File: src/rtl/pxl_st_src_pkg.sv
// ---------------------------------------------------------------------------
// pxl_st_src_pkg
// Shared widths, FSM state type and the skid-buffer word type for the pixel
// stream source (pxl_st_src) and its output skid buffer (pxl_st_skid_buf).
// Optional feature macro used by the design: PXL_ST_ROW_GAP_EN.
// ---------------------------------------------------------------------------
package pxl_st_src_pkg;

    localparam int IMG_WIDTH_IDX_W    = 8;
    localparam int IMG_HEIGHT_IDX_W   = 8;
    localparam int PXL_PRIM_COLOR_W   = 8;
    localparam int PXL_PRIM_COLOR_NUM = 3;
    localparam int MEM_ADDR_W         = IMG_WIDTH_IDX_W + IMG_HEIGHT_IDX_W;
    localparam int PXL_DATA_W         = PXL_PRIM_COLOR_W * PXL_PRIM_COLOR_NUM;
    localparam int ROW_GAP_W          = 4;

    localparam int PXL_ST_SKID_DEPTH  = 2;
    localparam int SKID_PTR_W         = $clog2(PXL_ST_SKID_DEPTH);
    localparam int SKID_CNT_W         = $clog2(PXL_ST_SKID_DEPTH + 1);

    typedef enum logic [2:0] {
        IDLE,
        FETCH,
        GAP,
        DRAIN,
        DONE
    } pxl_st_src_state_e;

    typedef struct packed {
        logic [PXL_DATA_W-1:0]       data;
        logic [IMG_WIDTH_IDX_W-1:0]  x;
        logic [IMG_HEIGHT_IDX_W-1:0] y;
    } pxl_st_word_t;

endpackage

File: src/rtl/pxl_st_src_skid_buf.sv
// ---------------------------------------------------------------------------
// pxl_st_skid_buf
// Two-entry valid/ready FIFO of pxl_st_word_t. The head entry is presented
// from registers, so o_vld never depends on the consumer's ready.
// Ports:
//   i_clk, i_rst_n : clock, asynchronous active-low reset
//   i_push, i_word : write strobe and word (dropped only if full and no pop)
//   i_pop          : consume head (ignored when empty)
//   o_word, o_vld  : head word and non-empty flag
//   o_count        : current occupancy
// ---------------------------------------------------------------------------
module pxl_st_skid_buf
    import pxl_st_src_pkg::*;
(
    input  logic                  i_clk,
    input  logic                  i_rst_n,
    input  logic                  i_push,
    input  pxl_st_word_t          i_word,
    input  logic                  i_pop,
    output pxl_st_word_t          o_word,
    output logic                  o_vld,
    output logic [SKID_CNT_W-1:0] o_count
);

    pxl_st_word_t          r_mem [PXL_ST_SKID_DEPTH];
    logic [SKID_PTR_W-1:0] r_wr_ptr;
    logic [SKID_PTR_W-1:0] r_rd_ptr;
    logic [SKID_CNT_W-1:0] r_count;
    logic                  w_push_ok;
    logic                  w_pop_ok;

    assign w_pop_ok  = i_pop && (r_count != '0);
    // A push into a full buffer is legal only when the head leaves this cycle.
    assign w_push_ok = i_push && ((r_count != SKID_CNT_W'(PXL_ST_SKID_DEPTH)) || w_pop_ok);

    genvar gi;
    generate
        for (gi = 0; gi < PXL_ST_SKID_DEPTH; gi++) begin : g_entry
            always_ff @(posedge i_clk or negedge i_rst_n) begin
                if (!i_rst_n) begin
                    r_mem[gi] <= '0;
                end else if (w_push_ok && (r_wr_ptr == SKID_PTR_W'(gi))) begin
                    r_mem[gi] <= i_word;
                end
            end
        end
    endgenerate

    always_ff @(posedge i_clk or negedge i_rst_n) begin
        if (!i_rst_n) begin
            r_wr_ptr <= '0;
            r_rd_ptr <= '0;
            r_count  <= '0;
        end else begin
            if (w_push_ok) r_wr_ptr <= r_wr_ptr + 1'b1;
            if (w_pop_ok)  r_rd_ptr <= r_rd_ptr + 1'b1;
            r_count <= r_count + SKID_CNT_W'(w_push_ok) - SKID_CNT_W'(w_pop_ok);
        end
    end

    assign o_word  = r_mem[r_rd_ptr];
    assign o_vld   = (r_count != '0);
    assign o_count = r_count;

endmodule

File: src/rtl/pxl_st_src.sv
// ---------------------------------------------------------------------------
// pxl_st_src
// Pixel-stream transmitter: on Start, reads a raster frame from a 1-cycle
// latency pixel memory and streams it (x fastest) over a valid/ready port.
// Optional feature macro: PXL_ST_ROW_GAP_EN (idle gap after each row but the
// last, length i_cfg_row_gap sampled on Start). Undefined: rows back-to-back.
// Ports:
//   i_clk, i_rst_n                : clock, asynchronous active-low reset
//   i_start                       : begin frame (ignored unless idle)
//   i_cfg_img_width/height        : frame size, sampled on accepted start
//   i_cfg_row_gap                 : row gap length (feature build only)
//   o_busy, o_done                : frame in progress / 1-cycle completion
//   o_mem_rd_en/addr, i_mem_rd_data : pixel memory read port
//   o_img_width/height            : latched frame size
//   o_pxl_data/x/y/vld, i_pxl_rdy : output pixel stream
// ---------------------------------------------------------------------------
module pxl_st_src
    import pxl_st_src_pkg::*;
(
    input  logic                        i_clk,
    input  logic                        i_rst_n,
    input  logic                        i_start,
    input  logic [IMG_WIDTH_IDX_W-1:0]  i_cfg_img_width,
    input  logic [IMG_HEIGHT_IDX_W-1:0] i_cfg_img_height,
    input  logic [ROW_GAP_W-1:0]        i_cfg_row_gap,
    output logic                        o_busy,
    output logic                        o_done,
    output logic                        o_mem_rd_en,
    output logic [MEM_ADDR_W-1:0]       o_mem_rd_addr,
    input  logic [PXL_DATA_W-1:0]       i_mem_rd_data,
    output logic [IMG_WIDTH_IDX_W-1:0]  o_img_width,
    output logic [IMG_HEIGHT_IDX_W-1:0] o_img_height,
    output logic [PXL_PRIM_COLOR_W-1:0] o_pxl_data [PXL_PRIM_COLOR_NUM],
    output logic [IMG_WIDTH_IDX_W-1:0]  o_pxl_x,
    output logic [IMG_HEIGHT_IDX_W-1:0] o_pxl_y,
    output logic                        o_pxl_vld,
    input  logic                        i_pxl_rdy
);

    pxl_st_src_state_e           r_state;
    pxl_st_src_state_e           w_state_next;
    logic [IMG_WIDTH_IDX_W-1:0]  r_width;
    logic [IMG_HEIGHT_IDX_W-1:0] r_height;
    logic [IMG_WIDTH_IDX_W-1:0]  r_x;
    logic [IMG_HEIGHT_IDX_W-1:0] r_y;
    logic [MEM_ADDR_W-1:0]       r_addr;
    logic [IMG_WIDTH_IDX_W-1:0]  r_fetch_x;
    logic [IMG_HEIGHT_IDX_W-1:0] r_fetch_y;
    logic                        r_inflight;

    logic [IMG_WIDTH_IDX_W-1:0]  w_width;
    logic [IMG_HEIGHT_IDX_W-1:0] w_height;
    logic                        w_start_ok;
    logic                        w_empty_cfg;
    logic                        w_issue;
    logic                        w_row_end;
    logic                        w_last_rd;
    logic                        w_enter_gap;
    logic                        w_pop;
    logic                        w_room;
    logic [2:0]                  w_occ;
    logic [SKID_CNT_W-1:0]       w_count;
    pxl_st_word_t                w_push_word;
    pxl_st_word_t                w_head;

    assign w_start_ok  = (r_state == IDLE) && i_start;
    assign w_empty_cfg = (i_cfg_img_width == '0) || (i_cfg_img_height == '0);
    // While idle the first read goes out in the Start cycle itself, so the
    // row/frame end tests must use the incoming configuration.
    assign w_width     = (r_state == IDLE) ? i_cfg_img_width  : r_width;
    assign w_height    = (r_state == IDLE) ? i_cfg_img_height : r_height;

    assign w_pop  = o_pxl_vld && i_pxl_rdy;
    // Occupancy after this cycle's pop plus the word landing now; a new read
    // is only safe if that leaves space for its data next cycle.
    assign w_occ  = 3'(w_count) + 3'(r_inflight) - 3'(w_pop);
    assign w_room = (w_occ < 3'd2);

    assign w_issue   = (w_start_ok && !w_empty_cfg) || ((r_state == FETCH) && w_room);
    assign w_row_end = w_issue && (r_x == (w_width - IMG_WIDTH_IDX_W'(1)));
    assign w_last_rd = w_row_end && (r_y == (w_height - IMG_HEIGHT_IDX_W'(1)));

`ifdef PXL_ST_ROW_GAP_EN
    logic [ROW_GAP_W-1:0] r_row_gap;
    logic [ROW_GAP_W-1:0] r_gap_cnt;
    logic [ROW_GAP_W-1:0] w_gap_cfg;

    assign w_gap_cfg   = (r_state == IDLE) ? i_cfg_row_gap : r_row_gap;
    assign w_enter_gap = w_row_end && !w_last_rd && (w_gap_cfg != '0);

    always_ff @(posedge i_clk or negedge i_rst_n) begin
        if (!i_rst_n) begin
            r_row_gap <= '0;
            r_gap_cnt <= '0;
        end else begin
            if (w_start_ok)             r_row_gap <= i_cfg_row_gap;
            if (w_enter_gap)            r_gap_cnt <= w_gap_cfg;
            else if (r_state == GAP)    r_gap_cnt <= r_gap_cnt - 1'b1;
        end
    end
`else
    logic w_unused_row_gap;
    assign w_unused_row_gap = ^i_cfg_row_gap;
    assign w_enter_gap      = 1'b0;
`endif

    always_ff @(posedge i_clk or negedge i_rst_n) begin
        if (!i_rst_n) r_state <= IDLE;
        else          r_state <= w_state_next;
    end

    always_comb begin
        w_state_next = r_state;
        o_busy       = 1'b0;
        o_done       = 1'b0;
        o_mem_rd_en  = w_issue;
        unique case (r_state)
            IDLE: begin
                // An empty frame still passes through DRAIN (no reads, nothing
                // buffered) so Done lands two cycles after Start.
                if (i_start) begin
                    if (w_empty_cfg || w_last_rd) w_state_next = DRAIN;
                    else if (w_enter_gap)         w_state_next = GAP;
                    else                          w_state_next = FETCH;
                end
            end
            FETCH: begin
                o_busy = 1'b1;
                if (w_last_rd)        w_state_next = DRAIN;
                else if (w_enter_gap) w_state_next = GAP;
            end
`ifdef PXL_ST_ROW_GAP_EN
            GAP: begin
                o_busy = 1'b1;
                if (r_gap_cnt <= ROW_GAP_W'(1)) w_state_next = FETCH;
            end
`endif
            DRAIN: begin
                o_busy = 1'b1;
                // Leave in the cycle of the final handshake so Done follows it.
                if (!r_inflight && ((w_count == '0) || ((w_count == SKID_CNT_W'(1)) && w_pop)))
                    w_state_next = DONE;
            end
            DONE: begin
                o_done       = 1'b1;
                w_state_next = IDLE;
            end
            default: w_state_next = IDLE;
        endcase
    end

    // Running raster counters; the address simply increments because the
    // frame is stored contiguously, which avoids a y*W multiply.
    always_ff @(posedge i_clk or negedge i_rst_n) begin
        if (!i_rst_n) begin
            r_width    <= '0;
            r_height   <= '0;
            r_x        <= '0;
            r_y        <= '0;
            r_addr     <= '0;
            r_fetch_x  <= '0;
            r_fetch_y  <= '0;
            r_inflight <= 1'b0;
        end else begin
            r_inflight <= w_issue;
            if (w_start_ok) begin
                r_width  <= i_cfg_img_width;
                r_height <= i_cfg_img_height;
            end
            if (w_issue) begin
                r_fetch_x <= r_x;
                r_fetch_y <= r_y;
                if (w_last_rd) begin
                    r_x    <= '0;
                    r_y    <= '0;
                    r_addr <= '0;
                end else begin
                    r_addr <= r_addr + 1'b1;
                    if (w_row_end) begin
                        r_x <= '0;
                        r_y <= r_y + 1'b1;
                    end else begin
                        r_x <= r_x + 1'b1;
                    end
                end
            end
        end
    end

    assign o_mem_rd_addr = r_addr;
    assign o_img_width   = r_width;
    assign o_img_height  = r_height;

    assign w_push_word.data = i_mem_rd_data;
    assign w_push_word.x    = r_fetch_x;
    assign w_push_word.y    = r_fetch_y;

    pxl_st_skid_buf u_skid_buf (
        .i_clk   (i_clk),
        .i_rst_n (i_rst_n),
        .i_push  (r_inflight),
        .i_word  (w_push_word),
        .i_pop   (w_pop),
        .o_word  (w_head),
        .o_vld   (o_pxl_vld),
        .o_count (w_count)
    );

    genvar gi;
    generate
        for (gi = 0; gi < PXL_PRIM_COLOR_NUM; gi++) begin : g_color
            assign o_pxl_data[gi] = w_head.data[gi*PXL_PRIM_COLOR_W +: PXL_PRIM_COLOR_W];
        end
    endgenerate

    assign o_pxl_x = w_head.x;
    assign o_pxl_y = w_head.y;

endmodule

File: config.mk
export PLATFORM = asap7
export DESIGN_NAME = pxl_st_src
export DESIGN_NICKNAME = d
export VERILOG_FILES = /design/src/rtl/pxl_st_src_pkg.sv /design/src/rtl/pxl_st_src_skid_buf.sv /design/src/rtl/pxl_st_src.sv
export SDC_FILE = /design/constraint.sdc
export NUM_CORES = 1
export LEC_CHECK = 0
export BUFFER_PORTS_ARGS = -buffer_cell BUFx2_ASAP7_75t_R
export CAP_MARGIN = 5
export CORE_ASPECT_RATIO = 2
export CORE_MARGIN = 2
export CORE_UTILIZATION = 59
export CORNER = WC
export CTS_BUF_LIST = BUFx16f_ASAP7_75t_R
export CTS_CLUSTER_DIAMETER = 30
export DETAILED_ROUTE_END_ITERATION = 6
export HOLD_SLACK_MARGIN = 8.0
export PLACE_DENSITY = 0.94
export SLEW_MARGIN = 20
export SYNTH_ARGS = -nofsm -noshare
export SYNTH_HDL_FRONTEND = slang
export SYNTH_SLANG_ARGS = --single-unit
File: constraint.sdc
# times in ps, capacitances in fF
create_clock -name i_clk -period 710 [get_ports i_clk]
set_clock_uncertainty 10 [all_clocks]
set_input_delay 177.5 -clock i_clk [delete_from_list [all_inputs] [get_ports i_clk]]
set_output_delay 177.5 -clock i_clk [all_outputs]
set_load 2 [all_outputs]
==> results of run 1 <==
## synthesized netlist by cell type, types with 9 or more instances
library cell,instances,area (um2)
XNOR2x2,22,3.53
AND4x1,18,1.84
OR3x1,23,2.01
NOR2x1,35,3.06
OR2x2,11,0.962
DFFASRHQNx1,152,57.6
AOI21x1,37,4.32
NAND2x1,77,6.74
OA21x2,70,7.14
INVx1,90,3.94
OR5x1,9,1.05
OR4x1,18,1.84
AND3x1,36,3.15
AND2x2,60,5.25
BUFx2,51,3.72
AND2x4,10,1.46
OAI21x1,11,1.28
AO21x1,91,7.96
## registers in the layout, indices dropped and copies added, names as in the netlist, 2 cells and up
register and count:
r_y 8, r_state 3, r_x 8, u_skid_buf.o_count 2
u_skid_buf.r_mem 80, r_fetch_x 8, o_img_height 8, r_fetch_y 8
o_img_width 8, o_mem_rd_addr 16
## worst max path at each step
stage                                 from                             to
global placement        i_cfg_img_width[3]   o_mem_rd_addr[5]$_DFFE_PN0P_
detailed placement      i_cfg_img_width[4]   o_mem_rd_addr[7]$_DFFE_PN0P_
CTS                 r_state[2]$_DFFE_PN0P_   o_mem_rd_addr[7]$_DFFE_PN0P_
floorplan               i_cfg_img_width[4]   o_mem_rd_addr[0]$_DFFE_PN0P_
global route        r_state[2]$_DFFE_PN0P_  o_mem_rd_addr[12]$_DFFE_PN0P_
finish              r_state[2]$_DFFE_PN0P_  o_mem_rd_addr[12]$_DFFE_PN0P_
## power by group
group	internal [mW]	switching (mW)
sequential	0.326	0.0715
combinational	0.311	0.300
clock	0.134	0.0858
total	0.771	0.457
## cell type report
| cell class | count | area (um2) | share of cell area |
|---|---|---|---|
| Sequential cell | 152 | 57.6 | 0.392 |
| Multi-Input combinational cell | 556 | 55.9 | 0.381 |
| Timing Repair Buffer | 152 | 11.9 | 0.0812 |
| Tie cell | 152 | 6.65 | 0.0452 |
| Clock buffer | 17 | 5.45 | 0.0371 |
| Tap cell | 148 | 4.32 | 0.0294 |
| Inverter | 90 | 3.94 | 0.0268 |
| Clock inverter | 15 | 1.09 | 0.00744 |
## logic make-up after synthesis
kind of cell,count (synthesis),share of synthesized area
compound gates,226,0.192
xor+xnor,30,0.0396
buf+inv,146,0.0687
flops,152,0.472
other cells,1,0.000359
simple gates,300,0.227
## routing by layer
layer	GRT usage	up-vias
M7	0	-
M6	0	0
M5	0.0230	0
M4	0.0290	64
M3	0.195	489
M2	0.169	4702
M1	-	3218
## stage by stage
step	cell area, um2	instances	utilization	power (mW)	setup slack (ps)
after CTS	147	1282	0.728	1.24	33.2
final	147	1282	0.728	1.23	27.9
after global routing	147	1282	0.728	1.28	19.2
after floorplan	129	1006	-	0.896	36.7
after detailed placement	140	1250	0.696	1.01	3.26
after global placement	140	1248	0.695	0.998	8.70
==> summary.md, run 1 <==
| Metric | Value |
|---|---|
| Hold/Removal Path Class | `flip-flop to flip-flop` |
| Syn Area/Cell | `approximately 0.14 um2` |
| Min-delay src | `u_skid_buf.r_mem[45]$_DFFE_PN0P_` |
| GP Congestion | `around 0.57` |
| Via count | `approximately 8500` |
| Gr usage total | `0.0859` |
| Gate Count Post-Synth | `about 860` |
| Postcts setup bufs | `0` |
| Worst path top cell family by delay | `simple AND/OR/NAND/NOR gates` |
| Top Metal Used | `M5` |
| Clk sinks | `152` |
| Max Cap Viol | `0` |
| P per Cell Area | `between 8000 and 9000 nW/um2` |
| Average vias per placed instance | `about 6.6` |
| Die area | `345 um2` |
| Crit path DAT | `approximately 740 ps` |
| Slew at the pin closest to its max-slew limit | `slightly above 200 ps` |
| R2r worst-path depth | `10` |
| Most frequent cells in the layout | `DFFASRHQNx1 (152), TIEHIx1 (152), BUFx2 (138), INVx1 (92), AO21x1 (91)` |
| Flop2flop setup slack | `28 ps` |
| DIE WIDTH | `around 14 um` |
| Row count | `between 70 and 80` |
| Antenna diodes | `0` |
| CP max-delay cell | `DFFASRHQNx1` |
| Final setup viols | `0` |
| CTS buffer count | `17` |
| WHS Endpoint | `u_skid_buf.r_mem[45]$_DFFE_PN0P_` |
| M2 wire length | `781 um` |
| R2R Path Start | `r_state[2]$_DFFE_PN0P_` |
| Hold Crit Depth | `1` |
| RSZ-0062 raised after global routing | `no` |
| Boundary Pins | `between 100 and 150` |
| WL/cell | `roughly 1.9 um` |
| 1st-iter DRT viols | `between 150 and 200` |
| Final hold viol count | `0` |
| Slew Limit Fails | `0` |
| Filler cells | `roughly 960` |
| DRC | `0` |
| Largest net degree at the start of global routing | `73` |
| Fin crit period | `about 680 ps` |
| Clock root buffer | `BUFx16f` |
| Cell-by-cell trace of the critical path | `BUFx6f > AND4x1 > AO21x1 > XNOR2x2 > AND3x1 > OR5x1 > OR4x1 > OR5x1 > BUFx6f > AND2x4` |
| Hpwl dp | `around 1800 um` |
| Final ANT Viol Nets | `0` |
| Crit Path Max Fanout | `17` |
| Share of flip-flops with an asynchronous set or reset after synthesis | `1.00` |
| First drt pass iteration count | `4` |
| Area of the mapped netlist | `122 um2` |
| #FFs+latches synth | `~150` |
| Sequential fraction of the synthesis area | `0.472` |
| CTS tree | `done` |
| M4 WL post-DR | `around 220 um` |
| Crit path depth | `10` |
| Fraction of layout cells with a size suffix above 1 | `0.331` |
| Setup TNS | `0 ps` |
| First-pass GRT wire length | `~3900 um` |
| CP peak stage delay | `112 ps` |
| Vert. Die Dim | `approximately 24 um` |
| Final Cycle Share | `0.961` |
| WP buf/inv | `2` |
| Vias in the first global route | `about 8000` |
| Hold WS | `between 70 and 80 ps` |
| Clk slew on worst S/H paths | `approximately 18 ps` |
| WP data required | `772 ps` |
| Fmax | `1.47 GHz` |
| Nets | `approximately 1200` |
| WS Path Type | `flip-flop to flip-flop` |
| Post-synthesis cell type count | `35` |
| Total grt overflow | `0` |
| R2R Path End | `o_mem_rd_addr[12]$_DFFE_PN0P_` |
| PortBufs | `119` |
| Status | `finished, final reports clean` |
| Starting Density | `0.605` |
| WL final | `around 2400 um` |
| Startpoint Class | `flip-flop` |
| YS warnings | `1` |
| Prevailing post-synth register cell | `DFFASRHQNx1` |
| P_leak | `1460 nW` |
| H-tree depth | `4` |
| Post-CTS Resized | `0` |
| M3 Wirelength | `roughly 1300 um` |
| Critical Path End Type | `flip-flop` |
| Clock buffer depth | `2` |
| Slew headroom | `0.363` |
| P&R area growth vs syn | `20.4%` |
| Latest clock arrival within the worst-skew pair | `~84 ps` |
| Worst vdd ir | `5.15 mV` |
| Hold buffers post-CTS | `0` |
| Core Footprint | `about 200 um2` |
(Power assumes the default switching activity.)
==> run 2: changes to the inputs <==
- ABC_AREA: default -> 1
- PLACE_DENSITY: 0.94 -> 0.93
==> run 2 against run 1 <==
  * Setup slack worse by 9.6 ps
  * Largest cell class is now multi-input gates
  * Fmax down 1.4%
  * Sequential power down 7.3%
  * Power up 10%
  * Register-to-register slack worse by 9.6 ps
  * Die area up 5.4%
  * Synthesized cell count up 12%
  * Final cell count up 10%
  * Sequential share of layout area down 2.4 points
  * Routed wire length up 3.7%
  * Hold slack better by 17 ps
  * Critical path type unchanged
  * First-iteration DRC count up 23%
==> summary.md, run 2 <==
| Metric | Value |
|---|---|
| PortBufs | `between 100 and 150` |
| Gr usage total | `0.0838` |
| Non-Filler Instances | `approximately 1400` |
| Placed Cells | `between 1000 and 1500` |
| CTS buffer count | `17` |
| Critical Path End Type | `flip-flop` |
| Die area | `between 300 and 400 um2` |
| First-pass GRT wire length | `between 4000 and 5000 um` |
| CTS tree | `done` |
| Latest clock arrival within the worst-skew pair | `87 ps` |
| P&R area growth vs syn | `20.1%` |
| Row count | `77` |
| Slew at the pin closest to its max-slew limit | `approximately 220 ps` |
| Clock buffer depth | `2` |
| Slew Limit Fails | `0` |
| Most used cell, CP | `NOR2x1` |
| Crit path DAT | `about 730 ps` |
| Max Cap Viol | `0` |
| Final hold viol count | `0` |
| Tot Pwr | `1.35 mW` |
| 1st-iter DRT viols | `195` |
| Via count | `just under 9000` |
| Hpwl dp | `1880 um` |
| Crit Path Max Fanout | `12` |
| M2 wire length | `just under 800 um` |
| Status | `finished, final reports clean` |
| Starting Density | `0.602` |
| YS warnings | `1` |
| Worst vdd ir | `approximately 4.1 mV` |
| Most flop-heavy register | `u_skid_buf.r_mem` |
| Gate Count Post-Synth | `958` |
| Fmax | `between 1 and 1.5 GHz` |
| P_leak | `roughly 1500 nW` |
| Final setup viols | `0` |
| Prevailing post-synth register cell | `DFFASRHQNx1` |
| GP Congestion | `around 0.55` |
| M4 WL post-DR | `about 210 um` |
| Fin crit period | `692 ps` |
| Final ANT Viol Nets | `0` |
| Clk slew on worst S/H paths | `about 17 ps` |
| CP peak stage delay | `107 ps` |
| WL final | `2490 um` |
| Clock root buffer | `BUFx16f` |
| Top-count cell post-synth | `DFFASRHQNx1` |
| Total grt overflow | `0` |
| Hold buffers post-CTS | `0` |
| Hold WS | `a little over 90 ps` |
| Cell-by-cell trace of the critical path | `BUFx2 > AND2x4 > NAND2x2 > BUFx6f > OAI21x1 > NAND2x2 > NOR2x2 > NAND2x1 > NOR2x1 > NOR2x1 > NOR2x1 > NAND3x1 > NOR2x2 > INVx6 > NAND2x1 > OAI21x1` |
| Ranking of synthesized cells by area | `DFFASRHQNx1 (44%), NOR2x1 (9.5%), AO21x1 (7.8%), NAND2x1 (6.9%), OAI21x1 (5.8%)` |
| Hold/Removal Path Class | `flip-flop to flip-flop` |
| Boundary Pins | `roughly 120` |
| Worst path top cell family by delay | `simple AND/OR/NAND/NOR gates` |
| Largest net degree at the start of global routing | `between 70 and 80` |
| Max reg flops | `80` |
| Nets | `approximately 1300` |
| Post-Route Utilization | `0.723` |
| First drt pass iteration count | `4` |
| Share of flip-flops with an asynchronous set or reset after synthesis | `1.00` |
| Core Footprint | `around 220 um2` |
| Setup TNS | `0 ps` |
| Antenna diodes | `0` |
| Average vias per placed instance | `between 6 and 7` |
| Vias in the first global route | `roughly 8500` |
| Fraction of layout cells with a size suffix above 1 | `0.259` |
| WL/cell | `between 1.5 and 2 um` |
| M3 Wirelength | `approximately 1400 um` |
| WS Path Type | `flip-flop to flip-flop` |
| Final Cycle Share | `0.974` |
| CP max-delay cell | `DFFASRHQNx1` |
| Synth area leader | `DFFASRHQNx1` |
| Sequential fraction of the synthesis area | `0.442` |
| DIE WIDTH | `approximately 15 um` |
| Area of the mapped netlist | `about 130 um2` |
| Post-synth top area share | `0.442` |
| Synth top cells by count | `DFFASRHQNx1 (152), NOR2x1 (141), INVx1 (129), AO21x1 (117), NAND2x1 (103)` |
| #FFs+latches synth | `roughly 150` |
| Slew headroom | `0.298` |
| Clk sinks | `about 150` |
| H-tree depth | `4` |
| WP buf/inv | `3` |
| WP data required | `between 700 and 800 ps` |
| DRC | `0` |
| P per Cell Area | `8640 nW/um2` |
| Post-synthesis cell type count | `34` |
| Startpoint Class | `flip-flop` |
| Syn Area/Cell | `0.136 um2` |
| Most frequent cells in the layout | `DFFASRHQNx1 (152), TIEHIx1 (152), BUFx2 (145), NOR2x1 (141), INVx1 (130)` |
| Vert. Die Dim | `about 25 um` |
## run 2: metrics by stage
stage	setup WS [ps]	instance area (um2)
after CTS	3.23	155
after detailed placement	23.0	149
after global routing	-5.52	157
final	18.3	157
after floorplan	58.3	137
after global placement	36.6	149
## run 2: cell families (layout without fill, tap and decap cells)
kind of cell	after synthesis	count (layout)	synth area share
xor gates and xnor gates	37	37	0.0458
DFF	152	152	0.442
and+or+nand+nor	335	335	0.241
other	1	152	0.000335
AOI/OAI and AO/OA	251	251	0.192
buffers and inverters	182	331	0.0793
## run 2: final timing paths
path / endpoint / start / cells past startpoint / slack [ps]
min: u_skid_buf.r_mem[71]$_DFFE_PN0P_ / u_skid_buf.r_mem[71]$_DFFE_PN0P_ / 2 / 91
max in group asynchronous: o_mem_rd_addr[5]$_DFFE_PN0P_ / i_rst_n / 2 / 378
max reg2reg: o_mem_rd_addr[0]$_DFFE_PN0P_ / r_state[1]$_DFFE_PN0P_ / 16 / 18
min reg2reg: u_skid_buf.r_mem[71]$_DFFE_PN0P_ / u_skid_buf.r_mem[71]$_DFFE_PN0P_ / 2 / 91
min in group asynchronous: u_skid_buf.r_mem[18]$_DFFE_PN0P_ / i_rst_n / 1 / 94
max: o_mem_rd_addr[0]$_DFFE_PN0P_ / r_state[1]$_DFFE_PN0P_ / 16 / 18
## run 2: area by class of cell
cell class | instances | area (um2)
Multi-Input combinational cell | 623 | 62.5
Fill cell | 1000 | 60.0
Sequential cell | 152 | 57.6
Timing Repair Buffer | 163 | 12.8
Tie cell | 152 | 6.65
Inverter | 136 | 6.14
Clock buffer | 17 | 5.45
Tap cell | 154 | 4.49
Clock inverter | 15 | 1.09
## run 2: per-layer routing
layer  share of wire  track usage  vias up
M6                 0            0        0
M2              0.32        0.156     4841
M1                 -            -     3438
M4             0.085       0.0264       69
M3              0.56        0.196      447
M7                 0            0        -
M5             0.036       0.0257        0
## run 2: tightest hold or removal path, cell delays in order (launching register included)
cell	delay, ps
DFFASRHQNx1	76
INVx1	15
AO21x1	31
## run 2: repair_timing
| action | in CTS | in global routing |
|---|---|---|
| setup buffers | 3 | 15 |
| endpoints found under the setup margin | 1 | 27 |
| gates resized for setup | 0 | 4 |
| pin swaps | 0 | 7 |
## run 2: power by group
group	total, mW	internal, mW	switching, mW
clock network	0.221	0.134	0.0865
registers	0.369	0.305	0.0637
logic	0.764	0.344	0.419
total	1.35	0.783	0.569
==> run 3: changes to the inputs <==
- CTS_CLUSTER_SIZE: default -> 14
- REMOVE_ABC_BUFFERS: default -> 1
- SETUP_SLACK_MARGIN: default -> 20.0
==> run 3 against run 2 <==
  * Largest cell class unchanged
  * First-iteration DRC count fell by 3.6%
  * Hold slack got worse by 0.21 ps
  * Utilization did not move
  * Design area did not move
==> summary.md, run 3 (synthesis results as in run 2) <==
| Metric | Value |
|---|---|
| Most frequent cells in the layout | `DFFASRHQNx1 (152), TIEHIx1 (152), NOR2x1 (141), BUFx2 (141), INVx1 (132)` |
| Fmax | `1.50 GHz` |
| RSZ-0062 raised after global routing | `no` |
| Fraction of layout cells with a size suffix above 1 | `0.255` |
| Antenna diodes | `0` |
| Final ANT Viol Nets | `0` |
| Final hold viol count | `0` |
| Status | `finished, final reports clean` |
| Hold buffers post-CTS | `0` |
| WP data required | `roughly 750 ps` |
| Core Footprint | `around 220 um2` |
| Hold/Removal Path Class | `flip-flop to flip-flop` |
| Final setup viols | `0` |
| Filler cells | `between 1000 and 1500` |
| Top Metal Used | `M5` |
| 1st-iter DRT viols | `188` |
| CP max-delay cell | `DFFASRHQNx1` |
| Clock buffer depth | `2` |
| CP peak stage delay | `~110 ps` |
| M4 WL post-DR | `between 200 and 250 um` |
| Boundary Pins | `between 100 and 150` |
| M3 Wirelength | `roughly 1400 um` |
| Startpoint Class | `flip-flop` |
| Starting Density | `0.602` |
| Hpwl dp | `about 1900 um` |
| Average vias per placed instance | `slightly above 6` |
| Most used cell, CP | `OAI21x1` |
| H-tree depth | `4` |
| CTS buffer count | `17` |
| Worst path top cell family by delay | `simple AND/OR/NAND/NOR gates` |
| Critical Path End Type | `flip-flop` |
| WP buf/inv | `3` |
| Flop2flop setup slack | `~44 ps` |
| Cell-by-cell trace of the critical path | `NAND2x2 > BUFx2 > OAI21x1 > OAI21x1 > BUFx6f > NAND3x2 > XOR2x1 > XOR2x2 > NOR2x1 > AND3x1 > NAND2x1 > BUFx5 > OA21x2` |
| Hold WS | `a little over 90 ps` |
| PortBufs | `119` |
| M2 wire length | `about 800 um` |
| Slew Limit Fails | `0` |
| P_leak | `between 1000 and 1500 nW` |
| First drt pass iteration count | `4` |
| Via count | `between 8000 and 9000` |
| CTS tree | `done` |
| Latest clock arrival within the worst-skew pair | `approximately 84 ps` |
| Die area | `~360 um2` |
| WL final | `roughly 2400 um` |
| Slew headroom | `0.269` |
| DIE WIDTH | `14.5 um` |
| Final Cycle Share | `0.939` |
| Register area | `around 58 um2` |
| Nets | `between 1000 and 1500` |
| First-pass GRT wire length | `a little under 4000 um` |
| Most flop-heavy register | `u_skid_buf.r_mem` |
| Fin crit period | `666 ps` |
| DRC | `0` |
| Slew at the pin closest to its max-slew limit | `234 ps` |
| GP Congestion | `0.549` |
| P&R area growth vs syn | `20.1%` |
| Multi-input gate area | `approximately 63 um2` |
| P per Cell Area | `about 8600 nW/um2` |
| Clock root buffer | `BUFx16f` |
| Clk sinks | `between 150 and 200` |
| Crit path DAT | `~710 ps` |
| Max Cap Viol | `0` |
| Worst vdd ir | `~5.6 mV` |
| WS Path Type | `flip-flop to flip-flop` |
| Largest net degree at the start of global routing | `83` |
| Clk slew on worst S/H paths | `~17 ps` |
| Final Cell Area | `approximately 160 um2` |
| Vias in the first global route | `8273` |
| Row count | `77` |
| Max reg flops | `80` |
| Vert. Die Dim | `~25 um` |
| Crit Path Max Fanout | `20` |
| WL/cell | `around 1.7 um` |
| Total grt overflow | `0` |
| Post-DP Area | `149 um2` |
| Gr usage total | `0.0831` |
==> run 3: cell count changes in the layout (fill, tap and decap cells not counted) <==
cell / delta
BUFx2: -4
BUFx5: +3
BUFx6f: +1
INVx1: +2
INVx2: -3
INVx4: +2
INVx5: -2
INVx6: -1
NAND2x1: +2
NAND2x2: -1
==> run 3: per-stage QoR <==
step,cells,power (mW),setup WS [ps],TNS (ps),utilization
floorplan,1063,0.979,-362,-17447,-
global placement,1360,1.11,32.2,0,0.685
detailed placement,1360,1.12,26.9,0,0.685
CTS,1396,1.34,18.5,0,0.717
global route,1411,1.41,20.3,0,0.723
finish,1411,1.35,43.7,0,0.723
==> run 3: cell type report <==
type / count / area share
clock buffer: 17 / 0.0348
sequential: 152 / 0.368
tap: 154 / 0.0287
timing repair buffer: 163 / 0.0827
inverter: 136 / 0.0392
clock inverter: 13 / 0.00549
multi-input combinational: 624 / 0.399
tie: 152 / 0.0424
==> run 3: path summary, 6_finish.rpt <==
| kind | startpoint | cells past startpoint | end |
|---|---|---|---|
| hold reg to reg | u_skid_buf.r_mem[42]$_DFFE_PN0P_ | 2 | u_skid_buf.r_mem[42]$_DFFE_PN0P_ |
| hold / removal | u_skid_buf.r_mem[42]$_DFFE_PN0P_ | 2 | u_skid_buf.r_mem[42]$_DFFE_PN0P_ |
| min in group asynchronous | i_rst_n | 1 | u_skid_buf.r_mem[26]$_DFFE_PN0P_ |
| setup reg to reg | r_state[2]$_DFFE_PN0P_ | 13 | o_mem_rd_addr[8]$_DFFE_PN0P_ |
| setup / recovery | r_state[2]$_DFFE_PN0P_ | 13 | o_mem_rd_addr[8]$_DFFE_PN0P_ |
| max in group asynchronous | i_rst_n | 2 | u_skid_buf.r_wr_ptr$_DFFE_PN0P_ |
==> run 3: routing by layer <==
| metal | GRT usage | up-vias |
|---|---|---|
| M1 | - | 3442 |
| M2 | 0.161 | 4706 |
| M3 | 0.188 | 425 |
| M4 | 0.0280 | 73 |
| M5 | 0.0239 | 0 |
| M6 | 0 | 0 |
| M7 | 0 | - |
==> run 3: worst register-to-register path, delay by kind of cell, from the launching register on <==
family / cells / stage delay [ps]
and+or+nand+nor: 5 / 168
xor gates and xnor gates: 2 / 99
buffers and inverters: 3 / 141
DFF: 1 / 112
AOI/OAI and AO/OA: 3 / 100
==> run 3: what timing repair did <==
action / in CTS / in global routing
cloned: 0 / 1
pin swaps: 2 / 4
setup buffers: 6 / 14
endpoints found under the setup margin: 15 / 29
resized for setup: 0 / 2
==> run 3: power breakdown <==
part / switching, mW / internal [mW]
clock network: 0.0824 / 0.133
registers: 0.0602 / 0.305
logic: 0.421 / 0.348
